<file path="config.mk">
export PLATFORM = ihp-sg13g2
export DESIGN_NAME = fetch_aligner
export DESIGN_NICKNAME = d
export VERILOG_FILES = /design/src/rtl/fetch_aligner.sv
export SDC_FILE = /design/constraint.sdc
export NUM_CORES = 1
export LEC_CHECK = 0
export BUFFER_PORTS_ARGS = -buffer_cell sg13g2_buf_2
export CORE_UTILIZATION = 52
export DETAILED_ROUTE_END_ITERATION = 7
export MAX_ROUTING_LAYER = Metal4
export PLACE_DENSITY = 0.87
export SYNTH_ARGS = -nofsm -noshare
export SYNTH_HDL_FRONTEND = slang
export SYNTH_SLANG_ARGS = --single-unit
</file>
<file path="constraint.sdc">
create_clock -name clk -period 3.6 [get_ports clk]
set_clock_uncertainty 0.15 [all_clocks]
set_input_delay 0.36 -clock clk [delete_from_list [all_inputs] [get_ports clk]]
set_output_delay 0.36 -clock clk [all_outputs]
set_load 0.005 [all_outputs]
</file>
<file path="src/rtl/fetch_aligner.sv">
// fetch_aligner: word-aligned instruction fetch with a 4-halfword queue delivering RV32IC raw instructions and their PCs
module fetch_aligner #(
   parameter logic [31:0] RESET_PC = 32'h0000_0000
) (
   input  logic        clk,
   input  logic        rst,
   input  logic        redirect,
   input  logic [31:0] redirect_pc,
   output logic        imem_req,
   output logic [31:0] imem_addr,
   input  logic        imem_rvalid,
   input  logic [31:0] imem_rdata,
   output logic        inst_valid,
   input  logic        inst_ready,
   output logic [31:0] inst_raw,
   output logic [31:0] inst_pc
);
   typedef enum logic [1:0] {IDLE, BUSY, DISCARD} state_t;
   state_t state, state_n;
   logic [63:0] q, q_n, kept;
   logic [2:0] count, count_n, cnt_pop;
   logic [31:0] head_pc, fetch_addr, push_data;
   logic skip_low, head_long, complete, accept, push, issue;
   logic [1:0] len, pop_n;
   assign head_long = q[1:0] == 2'b11;
   assign complete = head_long ? count >= 3'd2 : count >= 3'd1;
   assign inst_valid = complete && !redirect;
   assign inst_raw = head_long ? q[31:0] : {16'h0, q[15:0]};
   assign inst_pc = head_pc;
   assign accept = inst_valid && inst_ready;
   assign len = head_long ? 2'd2 : 2'd1;
   assign pop_n = accept ? len : 2'd0;
   assign push = state == BUSY && imem_rvalid && !redirect;
   assign issue = state == IDLE && count <= 3'd2 && !redirect;
   assign cnt_pop = count - {1'b0, pop_n};
   assign push_data = skip_low ? {16'h0, imem_rdata[31:16]} : imem_rdata;
   // slots above the live count may hold stale halfwords, so mask before appending
   always_comb begin
      kept = (q >> {pop_n, 4'b0000}) & ~({64{1'b1}} << {cnt_pop, 4'b0000});
      q_n = push ? kept | ({32'h0, push_data} << {cnt_pop, 4'b0000}) : kept;
      count_n = cnt_pop + (push ? (skip_low ? 3'd1 : 3'd2) : 3'd0);
      state_n = state == IDLE ? (issue ? BUSY : IDLE) :
                imem_rvalid ? IDLE :
                (state == BUSY && !redirect) ? BUSY : DISCARD;
   end
   always_ff @(posedge clk or posedge rst) begin
      if (rst) begin
         state <= IDLE;
         count <= 3'd0;
         q <= '0;
         head_pc <= RESET_PC & ~32'h1;
         fetch_addr <= RESET_PC & ~32'h3;
         skip_low <= RESET_PC[1];
         imem_req <= 1'b0;
         imem_addr <= 32'h0;
      end else begin
         state <= state_n;
         imem_req <= issue;
         if (issue) begin
            imem_addr <= fetch_addr;
            fetch_addr <= fetch_addr + 32'd4;
         end
         if (redirect) begin
            count <= 3'd0;
            head_pc <= redirect_pc & ~32'h1;
            fetch_addr <= redirect_pc & ~32'h3;
            skip_low <= redirect_pc[1];
         end else begin
            q <= q_n;
            count <= count_n;
            if (accept) head_pc <= head_pc + {29'd0, len, 1'b0};
            if (push) skip_low <= 1'b0;
         end
      end
   end
endmodule

</file>
; After elaboration in Yosys (flattened, before gate mapping)
; Index checks and enable logic that the tools add are counted.
[word_totals]
romBits = 0
reg_bits = 167
mem_bits_rw = 0
word_cells = 54
output_inout_bits = 98
n_memories = 0
inputBits = 69
latch_bits = 0
[op_classes]
mul = 0
reduce_logical = 12
mux = 19
order_cmp = 3
eq_ne = 2
add_sub_neg = 4
n_bitwise = 3
div = 0
n_shift = 3
[ops]
columns = operator, count
row1 = 32-bit 2-to-1 mux, 6
row2 = 64-bit AND, 1
row3 = 64-bit 2-to-1 mux, 1
row4 = 64-bit NOT, 1
row5 = 64-bit bitwise OR, 1
row6 = 32-bit by 7-bit << shifter with 64-bit output, 1
row7 = "64-bit by 7-bit << shifter with 64-bit output, first input constant", 1
row8 = 64-bit by 6-bit right shift with 64-bit output, 1
row9 = 32-bit by 3-bit adder with 32-bit output, 1
row10 = "32-bit by 3-bit adder with 32-bit output, second input constant", 1
row11 = 2-bit 2-to-1 mux, 7
row12 = 1-bit logical AND, 7
row13 = 2-bit nonzero test, 3
row14 = 1-bit 2-to-1 mux, 4
row15 = 3-bit by 2-bit adder with 3-bit output, 1
row16 = "3-bit by 1-bit >= comparator with 1-bit output, second input constant", 1
row17 = "3-bit by 2-bit >= comparator with 1-bit output, second input constant", 1
row18 = "3-bit by 2-bit <= comparator with 1-bit output, second input constant", 1
row19 = 3-bit 2-to-1 mux, 1
row20 = 3-bit by 2-bit subtractor with 3-bit output, 1
row21 = "2-bit by 1-bit == test with 1-bit output, second input constant", 1
row22 = "2-bit == test, second input constant", 1
row23 = 2-bit zero test, 1
row24 = 1-bit zero test, 1

; Depth between registers and ports, before layout
; Gate-level depths: netlist of run 1.
[depth]
word_depth = 11
ltp_mapped = 10
ltp_nobuf = 7

; Worst setup path after synthesis of run 1
; Ideal clock, no wire load.
[synth_timing]
path_kind = input port to flip-flop
from = input inst_ready
to = register q[20]
setup_slack_ps = 1988
required_time_ps = 3328
setup_time_ps = 122
cell_stages = 10
arrival_time_ps = 1340
n_path_buf = 4
path_cell_list = buf_8 > nor2b_1 > buf_2 > nand2_2 > a21oi_1 > buf_4 > buf_4 > mux2_1 > a22oi_1 > nand2_1
[synth_via]
elab_chain_cells = 8
word_cells_on_any_way = 10
cone_classes = add/sub: 1 / shift: 3 / mux: 2 / bitwise: 3 / reduce/logical: 1
[synth_lines]
columns = element, line
row1 = start: declaration, 14  ; input logic inst_ready,
row2 = 1-bit logical AND (*), 30  ; assign accept = inst_valid && inst_ready;
row3 = 2-bit 2-to-1 mux (*), 32  ; assign pop_n = accept ? len : 2'd0;
row4 = 3-bit by 2-bit subtractor with 3-bit output, 35  ; assign cnt_pop = count - {1'b0, pop_n};
row5 = 64-bit by 7-bit << shifter with 64-bit output, 39  ; kept = (q >> {pop_n, 4'b0000}) & ~({64{1'b1}} << {cnt_pop, 4'b0000});
row6 = 64-bit NOT, 39
row7 = 64-bit AND, 39
row8 = 64-bit bitwise OR, 40  ; q_n = push ? kept | ({32'h0, push_data} << {cnt_pop, 4'b0000}) : kept;
row9 = 64-bit 2-to-1 mux (*), 40
row10 = end signal: assignment, 69  ; q <= q_n;
row11 = end: declaration, 20  ; logic [63:0] q, q_n, kept;
; Mark *: on every way between the ends. The rest lies on a longest branch, timed or not.
; A chain may end at the register's enable or synchronous reset.

; Worst setup path after layout of run 1
[layout_timing]
from = register q[1]
to = register q[60]
[layout_via]
elab_chain_cells = 11
word_cells_on_any_way = 14
cone_classes = add/sub: 1 / eq/ne: 1 / shift: 3 / mux: 4 / bitwise: 3 / reduce/logical: 2
[layout_lines]
columns = element, line
row1 = 2-bit == test (*), 25  ; assign head_long = q[1:0] == 2'b11;
row2 = 1-bit 2-to-1 mux, 26  ; assign complete = head_long ? count >= 3'd2 : count >= 3'd1;
row3 = 1-bit logical AND, 27  ; assign inst_valid = complete && !redirect;
row4 = 1-bit logical AND, 30
row5 = 2-bit 2-to-1 mux (*), 32
row6 = 3-bit by 2-bit subtractor with 3-bit output, 35
row7 = 64-bit by 7-bit << shifter with 64-bit output, 39
row8 = 64-bit NOT, 39
row9 = 64-bit AND, 39
row10 = 64-bit bitwise OR, 40
row11 = 64-bit 2-to-1 mux (*), 40
; Marks and branches as above.

==> flow_metrics.py, run 1 <==
metrics = {
    "status": {
        "status": "finished, violations left",
        "violations": "fanout limit",
    },
    "timing": {
        "finalMaxSlewViolations": 0,
        "tightest_slew_ns": 0.462,
        "grt_setup_unrepaired": "false",
        "slew_headroom": 0.816,
        "whs_ns": 0.0300,
        "setup_violations": 0,
        "drv_fanout": 1,
        "setup_tns_ns": 0,
        "fin_crit_ns": 2.23,
        "final-hold-violation-count": 0,
        "timing.final.crit_share": 0.619,
        "fmaxAchievable_ghz": 0.449,
    },
    "critical_path": {
        "crit_required_ns": 3.70,
        "critPathArrivalTime_ns": 2.33,
        "r2r_end": "q[60]",
        "crit_path_max_fanout": 8,
        "criticalPathCategory": "reg -> reg",
        "reg2regPathDepth": 9,
        "rrSetupSlack_ns": 1.37,
        "critPathLaunchType": "register",
        "end_kind": "register",
        "worstReg2RegStart": "q[1]",
    },
    "pwr": {
        "irDropWorstVdd_uv": 5900,
        "p_clk_frac": 0.366,
        "switchingPower_w": 0.000982,
        "p_total_w": 0.00522,
        "switching_share": 0.188,
        "p_leak_nw": 911,
        "intPower_w": 0.00424,
        "pwr_density_cell_nw_per_um2": 263,
        "combPwrFrac": 0.101,
        "pwr-share-seq": 0.534,
    },
    "die": {
        "io_pins": 167,
        "floorplan.initialDensity": 0.533,
        "coreArea_um2": 32100,
        "dieArea_um2": 46900,
        "rows": 47,
        "fp.dieH_um": 217,
        "nWellTaps": 0,
        "die_w_um": 217,
    },
    "worst_hold_path": {
        "hp-class": "in -> reg",
        "hold_start": "redirect_pc[24]",
        "worstHoldEndpoint": "inst_pc[24]",
        "holdPathStages": 3,
    },
    "logic_synthesis": {
        "synth_top_cell_by_area": "dfrbpq_1",
        "synthTopCellsByArea": "dfrbpq_1, mux2_1, nand2_1",
        "ys_types": 39,
        "syn_inst": 1079,
        "ys_warn_count": 1,
        "syn_area_per_cell_um2": 15.9,
        "seq_area_frac_synth": 0.463,
        "synth_top_cell_area_share": 0.463,
        "syn_area_um2": 17100,
        "synth.ff_latch_count": 162,
    },
    "layout": {
        "final_cell_mix": "dfrbpq_1, buf_2, nand2_1",
        "nets": 1359,
        "post-route-util": 0.618,
        "num_antenna_cells": 0,
        "drive_above_1_share": 0.184,
        "syn_to_final_growth_pct": 16.0,
        "final_cell_area_um2": 19900,
    },
    "clock_network": {
        "cts_max_level": 5,
        "clock_latency_ns": 0.37,
        "clkTransAtPathRegs_ns": 0.03,
        "cts_setup_buffers": 0,
        "cts_tree": "done",
        "clock_sinks": 162,
        "root_buffer": "buf_8",
        "ctsLongestPathBuffers": 3,
        "numCtsBuffers": 49,
    },
    "route": {
        "drtIter0Drc": 896,
        "dr.pass1.iters": 5,
        "drt-metal2-wl_mm": 20.1,
        "wire_per_inst_um": 31.7,
        "wl_metal3_mm": 17.3,
        "drt-total-wl_mm": 40.9,
        "vias": 9107,
        "ant_nets": 0,
        "metal4_length_mm": 3.46,
        "drc": 0,
        "vias_per_cell": 7.06,
    },
    "place": {
        "io_buffer_count": 162,
        "dpl.hpwl_mm": 31.0,
        "gp_congestion": 0.671,
        "place_area_um2": 18300,
    },
    "grt": {
        "gr-total-overflow": 0,
        "grt_use_total": 0.156,
        "first_global_vias": 8713,
        "antenna_found_initial": 0,
        "grt_max_degree": 17,
        "grt_pass1_wl_mm": 62.1,
    },
    "run": {
        "maxCapViolCount": 0,
    },
}
==> timing repair <==
item                                   in CTS  in global routing
hold buffers                                2                  0
endpoints found under the hold margin       3                  0
setup endpoints to repair                   0                  0
gates resized for setup                     0                  0
==> power groups by stage <==
stage	combinational (W)	clock, W	sequential [W]
2_1_floorplan	0.000320	0	0.00279
3_3_place_gp	0.000499	0	0.00280
3_5_place_dp	0.000517	0	0.00280
4_1_cts	0.000525	0.00191	0.00279
5_1_grt	0.000574	0.00199	0.00280
6_report	0.000525	0.00191	0.00279
==> registers in the layout, summed over array words and instances, names as in the netlist <==
register / count
skip_low: 1
q: 64
imem_req: 1
fetch_addr: 30
count: 3
state: 2
inst_pc: 31
imem_addr: 30
==> through the flow <==
stage          setup slack (ns)  cells
2_1_floorplan             0.126   1081
3_3_place_gp               1.24   1237
3_5_place_dp               1.21   1237
4_1_cts                    1.42   1290
5_1_grt                    1.22   1290
6_report                   1.37   1290
==> worst max-delay path by stage <==
stage	startpoint	end	slack, ns	cells past startpoint
floorplan	rst	count[0]	0.13	1
global placement	inst_ready	q[24]	1.24	9
detailed placement	inst_ready	q[29]	1.21	9
CTS	q[1]	q[60]	1.42	9
global route	q[1]	q[24]	1.22	9
finish	q[1]	q[60]	1.37	9
==> per-layer routing <==
metal / vias up / GRT usage / share of wire
Metal5: - / - / 0
Metal4: 0 / 0.00838 / 0.085
Metal3: 564 / 0.165 / 0.42
Metal2: 4207 / 0.291 / 0.49
Metal1: 4336 / - / -
==> critical path: stages (launching register included) <==
cell and delay [ns]:
dfrbpq_1 0.27, nand2_1 0.22, buf_1 0.19, nand2_2 0.08
a21oi_1 0.23, buf_1 0.23, nor3_2 0.28, buf_1 0.27
a22oi_1 0.13, nand2_1 0.07
==> kinds of logic after synthesis <==
| logic type | Yosys count | synth area share |
|---|---|---|
| simple gates | 415 | 0.209 |
| compound gates | 281 | 0.172 |
| flops | 162 | 0.463 |
| buf+inv | 135 | 0.0687 |
| mux | 70 | 0.0741 |
| xor+xnor | 15 | 0.0127 |
| other cells | 1 | 0.000423 |
==> synth_stat cells <==
| cell | n |
|---|---|
| a21o_1 | 27 |
| a21oi_1 | 27 |
| a21oi_2 | 4 |
| a221oi_1 | 18 |
| a22oi_1 | 106 |
| and2_1 | 51 |
| and3_1 | 3 |
| and4_1 | 6 |
| buf_1 | 64 |
| buf_16 | 1 |
| buf_2 | 24 |
| buf_4 | 10 |
| buf_8 | 6 |
| dfrbpq_1 | 162 |
| inv_1 | 30 |
| mux2_1 | 70 |
| nand2_1 | 161 |
| nand2_2 | 5 |
| nand2b_1 | 10 |
| nand2b_2 | 2 |
| nand3_1 | 37 |
| nand3b_1 | 4 |
| nand4_1 | 15 |
| nor2_1 | 51 |
| nor2_2 | 6 |
| nor2b_1 | 28 |
| nor2b_2 | 2 |
| nor3_1 | 13 |
| nor3_2 | 5 |
| nor4_1 | 4 |
| nor4_2 | 1 |
| o21ai_1 | 99 |
| or2_1 | 6 |
| or2_2 | 1 |
| or3_1 | 2 |
| or4_1 | 2 |
| tielo | 1 |
| xnor2_1 | 10 |
| xor2_1 | 5 |
==> cell type report <==
cell class	instances	area, um2
tie	3	21.8
timing repair buffer	263	2220
fill	1599	12300
multi-input combinational	781	8030
sequential	162	7940
clock buffer	49	1500
inverter	30	163
clock inverter	2	10.9
Power figures use the tool's default switching activity.
==> run 2, diff against run 1 <==
==> constraint.sdc (replaced) <==
create_clock -name clk -period 1.8 [get_ports clk]
set_clock_uncertainty 0.15 [all_clocks]
set_input_delay 0.18 -clock clk [delete_from_list [all_inputs] [get_ports clk]]
set_output_delay 0.18 -clock clk [all_outputs]
set_load 0.005 [all_outputs]
==> run 2 against run 1 <==
Net effect:
- the run still ends with fanout limit unresolved
- highest routed layer unchanged
- largest power group unchanged
- clock-buffer cell count did not move
- global-route usage grew 1.3 points
- sequential power rose by 100%
==> flow_metrics.py, run 2 (synthesis results as in run 1) <==
metrics = {
    "grt": {
        "grt_pass1_wl_mm": 67.6,
        "grt_use_total": 0.169,
        "first_global_vias": 9556,
        "grt_max_degree": 17,
        "antenna_found_initial": 0,
        "gr-total-overflow": 0,
    },
    "route": {
        "vias_per_cell": 7.05,
        "drc": 0,
        "top_layer_used": "Metal4",
        "drt-total-wl_mm": 44.3,
        "wire_per_inst_um": 31.9,
        "wl_metal3_mm": 18.4,
        "dr.pass1.iters": 5,
        "ant_nets": 0,
        "vias": 9786,
        "metal4_length_mm": 4.88,
        "drtIter0Drc": 1035,
        "drt-metal2-wl_mm": 21.0,
    },
    "die": {
        "io_pins": 167,
        "dieArea_um2": 46900,
        "nWellTaps": 0,
        "fp.dieH_um": 217,
        "rows": 47,
        "floorplan.initialDensity": 0.533,
        "die_w_um": 217,
        "coreArea_um2": 32100,
    },
    "critical_path": {
        "r2r_end": "q[10]",
        "critPathArrivalTime_ns": 1.82,
        "slowest_delay_ns": 0.37,
        "path_depth": 9,
        "worstReg2RegStart": "count[0]",
        "crit_start": "redirect",
        "cpLargestDelayFamily": "buffers and inverters",
        "criticalPathCategory": "in -> reg",
        "path_buf_inv": 4,
        "crit_path_max_fanout": 8,
        "setup.worst_path.end": "q[10]",
        "slowest_stage": "dlygate4sd3_1",
        "reg2regPathDepth": 8,
        "rrSetupSlack_ns": 0.08,
        "crit_required_ns": 1.90,
        "path_cells": "dlygate4sd3_1, buf_2, buf_1, or2_1, a21o_1, nor2_2, buf_4, a22oi_1, nand2_1",
        "end_kind": "register",
        "critPathLaunchType": "primary input",
    },
    "timing": {
        "tightest_slew_ns": 0.332,
        "drv_fanout": 1,
        "whs_ns": 0.0493,
        "finalMaxSlewViolations": 0,
        "setup_violations": 0,
        "timing.final.crit_share": 0.959,
        "fin_crit_ns": 1.73,
        "fmaxAchievable_ghz": 0.579,
        "slew_headroom": 0.868,
        "final-hold-violation-count": 0,
        "grt_setup_unrepaired": "true",
        "fin_ws_ns": 0.0736,
    },
    "pwr": {
        "irDropWorstVdd_uv": 15500,
        "pwr_density_cell_nw_per_um2": 500,
        "p_leak_nw": 859,
    },
    "layout": {
        "syn_to_final_growth_pct": 24.0,
        "largest_reg_flops": 64,
        "final_common_cell": "buf_2",
        "final_cell_area_um2": 21300,
        "largest-register": "q",
        "drive_above_1_share": 0.192,
        "fin_cells": 1388,
        "num_antenna_cells": 0,
        "final_cell_mix": "buf_2, dfrbpq_1, nand2_1",
        "post-route-util": 0.661,
        "nets": 1457,
    },
    "clock_network": {
        "numCtsBuffers": 49,
        "root_buffer": "buf_8",
        "clock_latency_ns": 0.37,
        "cts_tree": "done",
        "ctsLongestPathBuffers": 3,
        "cts_max_level": 5,
        "clkTransAtPathRegs_ns": 0.03,
        "clock_sinks": 162,
    },
    "place": {
        "place_area_um2": 18700,
        "dp.cells": 1270,
        "gp_congestion": 0.665,
        "io_buffer_count": 162,
        "dpl.hpwl_mm": 31.2,
        "place_ws_ns": 0.0807,
    },
    "status": {
        "status": "finished, violations left",
        "violations": "fanout limit",
    },
    "run": {
        "maxCapViolCount": 0,
    },
    "worst_hold_path": {
        "hp-class": "in -> async",
    },
}
[run 2: tightest hold or removal path, stage by stage]
cell,delay (ns)
buf_2,0.07
inv_4,0.07
buf_4,0.14
[run 2: worst min-delay path by stage]
| stage | slack [ns] | end | cells past startpoint |
|---|---|---|---|
| after floorplan | 0.09 | state[1] | 1 |
| after global placement | 0.12 | q[3] | 2 |
| after detailed placement | 0.13 | q[9] | 2 |
| after CTS | 0.02 | q[46] | 4 |
| after global routing | 0.04 | q[46] | 3 |
| final | 0.05 | q[30] | 3 |
[run 2: routing by layer]
| metal | vias up | track usage |
|---|---|---|
| Metal2 | 4549 | 0.307 |
| Metal5 | - | - |
| Metal3 | 694 | 0.178 |
| Metal1 | 4543 | - |
| Metal4 | 0 | 0.0197 |
[run 2: per-stage QoR]
| stage | setup TNS [ns] | power (W) |
|---|---|---|
| floorplan | 0 | 0.00618 |
| finish | 0 | 0.0106 |
| global placement | 0 | 0.00662 |
| detailed placement | 0 | 0.00666 |
| CTS | 0 | 0.0106 |
| global route | -0.0362 | 0.0109 |
[run 2: what timing repair did]
item,CTS,global route
endpoints found under the hold margin,120,0
resized for setup,0,9
hold buffers,64,0
endpoints found under the setup margin,0,53
setup buffers,0,3
[run 2: power by group]
group / total, W / internal (W) / switching (W)
registers: 0.00558 / 0.00536 / 0.000214
clock network: 0.00388 / 0.00264 / 0.00124
logic: 0.00119 / 0.000570 / 0.000618
[run 2: cell type report]
| type | instances | area, um2 |
|---|---|---|
| Multi-Input combinational cell | 781 | 8040 |
| Clock inverter | 2 | 10.9 |
| Clock buffer | 49 | 1500 |
| Fill cell | 1471 | 10900 |
| Tie cell | 3 | 21.8 |
| Timing Repair Buffer | 361 | 3570 |
| Inverter | 30 | 169 |
| Sequential cell | 162 | 7940 |
==> run 3, diff against run 2 <==
--- a/config.mk
+++ b/config.mk
@@ -5,11 +5,12 @@
 export SDC_FILE = /design/constraint.sdc
 export NUM_CORES = 1
 export LEC_CHECK = 0
+export ABC_AREA = 1
 export BUFFER_PORTS_ARGS = -buffer_cell sg13g2_buf_2
 export CORE_UTILIZATION = 52
 export DETAILED_ROUTE_END_ITERATION = 7
 export MAX_ROUTING_LAYER = Metal4
-export PLACE_DENSITY = 0.87
+export PLACE_DENSITY = 0.88
 export SYNTH_ARGS = -nofsm -noshare
 export SYNTH_HDL_FRONTEND = slang
 export SYNTH_SLANG_ARGS = --single-unit
==> run 3 against run 2 <==
Net effect:
- the run ends with fanout limit, setup timing unresolved
- first-iteration DRC count grew 52%
- clock-buffer cell count is the same
- register-to-register slack lost 1.0 ns
- power grew 18%
- critical path type is now reg -> reg
- largest cell class unchanged
- largest power group unchanged
- worst hold slack lost 0.0063 ns
- flip-flop and latch count is the same
- clock power grew 3%
- core utilization grew 9.5 points
- synthesized cell count grew 13%
- critical path depth grew 12
- die area shrank 0.98%
- setup slack lost 1.0 ns
==> flow_metrics.py, run 3 <==
metrics = {
    "status": {
        "status": "finished, violations left",
        "violations": "fanout limit, setup timing",
    },
    "grt": {
        "grt_max_degree": 17,
        "grt_pass1_wl_mm": 84.9,
        "first_global_vias": 11500,
        "antenna_found_initial": 0,
        "grt_use_total": 0.222,
        "gr-total-overflow": 0,
    },
    "clock_network": {
        "clock_latency_ns": 0.38,
        "ctsLongestPathBuffers": 3,
        "cts_tree": "done",
        "cts_max_level": 5,
        "clkTransAtPathRegs_ns": 0.03,
        "clock_sinks": 162,
        "root_buffer": "buf_8",
        "numCtsBuffers": 49,
    },
    "layout": {
        "syn_to_final_growth_pct": 42.7,
        "drive_above_1_share": 0.284,
        "post-route-util": 0.756,
        "largest_reg_flops": 64,
        "final_cell_area_um2": 24200,
        "largest-register": "q",
        "final_cell_mix": "buf_1, buf_2, o21ai_1",
        "nets": 1811,
        "final_common_cell": "buf_1",
        "n_fill_cell": 1130,
        "num_antenna_cells": 0,
    },
    "timing": {
        "finalMaxSlewViolations": 0,
        "whs_ns": 0.0430,
        "drv_fanout": 1,
        "grt_setup_unrepaired": "true",
        "fin_crit_ns": 2.76,
        "slew_headroom": 0.872,
        "fin_ws_ns": -0.964,
        "fmaxAchievable_ghz": 0.362,
        "setup_violations": 102,
        "timing.final.crit_share": 1.54,
        "final-hold-violation-count": 0,
        "tightest_slew_ns": 0.321,
    },
    "critical_path": {
        "crit_path_max_fanout": 5,
        "criticalPathCategory": "reg -> reg",
        "worstReg2RegStart": "fetch_addr[3]",
        "r2r_end": "fetch_addr[30]",
        "rrSetupSlack_ns": -0.96,
        "crit_start": "fetch_addr[3]",
        "crit_required_ns": 1.91,
        "critPathArrivalTime_ns": 2.87,
        "critPathLaunchType": "register",
        "reg2regPathDepth": 21,
        "end_kind": "register",
    },
    "logic_synthesis": {
        "seq_area_frac_synth": 0.468,
        "syn_inst": 1214,
        "synthTopCellsByCount": "nand2_1, o21ai_1, dfrbpq_1",
        "yosys.cell_count.top_type": "nand2_1",
        "syn_area_per_cell_um2": 14.0,
        "synthTopCellsByArea": "dfrbpq_1, o21ai_1, a22oi_1",
        "syn_area_um2": 16900,
        "ys_types": 27,
        "synth.ff_latch_count": 162,
        "synth_top_cell_by_area": "dfrbpq_1",
        "ys_warn_count": 1,
        "synth_ff_type": "dfrbpq_1",
        "synth_top_cell_area_share": 0.468,
    },
    "die": {
        "io_pins": 167,
        "dieArea_um2": 46500,
        "floorplan.initialDensity": 0.530,
        "fp.dieH_um": 216,
        "coreArea_um2": 32000,
        "rows": 47,
        "nWellTaps": 0,
        "die_w_um": 216,
    },
    "pwr": {
        "p_leak_nw": 746,
        "irDropWorstVdd_uv": 8320,
        "pwr_density_cell_nw_per_um2": 521,
        "p_total_w": 0.0126,
    },
    "route": {
        "vias_per_cell": 7.15,
        "drc": 0,
        "drt-total-wl_mm": 60.8,
        "wire_per_inst_um": 34.9,
        "dr.pass1.iters": 5,
        "drtIter0Drc": 1575,
        "vias": 12500,
        "ant_nets": 0,
    },
    "worst_hold_path": {
        "holdPathStages": 5,
        "worstHoldEndpoint": "q[50]",
        "hold_start": "imem_rdata[18]",
        "hp-class": "in -> reg",
    },
    "place": {
        "place_ws_ns": -0.484,
        "io_buffer_count": 162,
        "gp_congestion": 0.670,
        "dpl.hpwl_mm": 33.5,
        "place_area_um2": 20000,
    },
    "run": {
        "maxCapViolCount": 0,
    },
}
[run 3: cell count changes in the layout (fill, tap and decap cells not counted), sizes merged, moves of 16 or more]
cell,delta
inv,+115
mux2,-60
a221oi,-16
nand2b,+51
nand3,+30
dlygate4sd3,-25
a21oi,+28
o21ai,+64
nor2b,-25
buf,+236
nor2,+22
and2,-50
[run 3: worst max-delay path by stage]
stage | depth (start not counted) | slack, ns | endpoint
after floorplan | 21 | -0.61 | fetch_addr[31]
after global placement | 21 | -0.41 | fetch_addr[31]
after detailed placement | 17 | -0.48 | inst_pc[31]
after CTS | 22 | -0.49 | fetch_addr[31]
after global routing | 21 | -1.07 | fetch_addr[30]
final | 21 | -0.96 | fetch_addr[30]
[run 3: metal layers]
metal / wire [um] / GRT usage / vias to the layer above
Metal3: 22300 / 0.211 / 1553
Metal1: - / - / 5255
Metal5: 0 / - / -
Metal4: 12000 / 0.0549 / 0
Metal2: 26600 / 0.405 / 5643
[run 3: cell type report]
cell class                 count  area [um2]  area share
multi-input combinational    809        8040       0.333
sequential                   162        7940       0.328
timing repair buffer         572        5800       0.240
clock buffer                  49        1500      0.0622
inverter                     145         864      0.0357
tie                            3        21.8    0.000900
clock inverter                 2        10.9    0.000450
[run 3: report_power, final]
part           switching, W  total [W]  internal (W)
clock network       0.00136    0.00400       0.00264
registers          0.000394    0.00610       0.00571
logic               0.00141    0.00250       0.00109
[run 3: cell families (layout without fill, tap and decap cells)]
group | count (synthesis) | count (layout) | share of synthesized area
AND/OR/NAND/NOR | 420 | 420 | 0.205
AO/OA/AOI/OAI | 358 | 358 | 0.208
buffers and inverters | 242 | 768 | 0.0893
flip-flops | 162 | 162 | 0.468
XOR/XNOR | 21 | 21 | 0.0180
multiplexers | 10 | 10 | 0.0107
other | 1 | 3 | 0.000428
[run 3: metrics by stage]
| step | instances | TNS (ns) |
|---|---|---|
| after detailed placement | 1538 | -22.91 |
| after global routing | 1742 | -51.83 |
| after floorplan | 1216 | -14.68 |
| final | 1742 | -43.01 |
| after global placement | 1538 | -17.08 |
| after CTS | 1760 | -19.50 |
[run 3: timing repair]
item                                    in CTS  in global routing
setup buffers                              138                 95
gates resized for setup                    107                132
endpoints found under the setup margin      94                112
hold buffers                                39                  0
endpoints found under the hold margin       71                  0
pin swaps                                   51                 74
[run 3: critical path: stages, from the launching register on]
cell and delay [ns]:
dfrbpq_2 0.19, nand2_2 0.08, nor2_2 0.11, nand2_2 0.08, nor2_2 0.10, nand2_2 0.07
nor2_2 0.09, nand2_2 0.07, nor2_2 0.09, nand2_2 0.07, nor2_2 0.09, nand3_1 0.13
nor3_2 0.14, nand3_1 0.17, nor3_2 0.13, nand4_1 0.13, buf_2 0.13, nor3_2 0.18
nand3_1 0.20, nand2_2 0.08, nand3_1 0.11, nand2_2 0.07
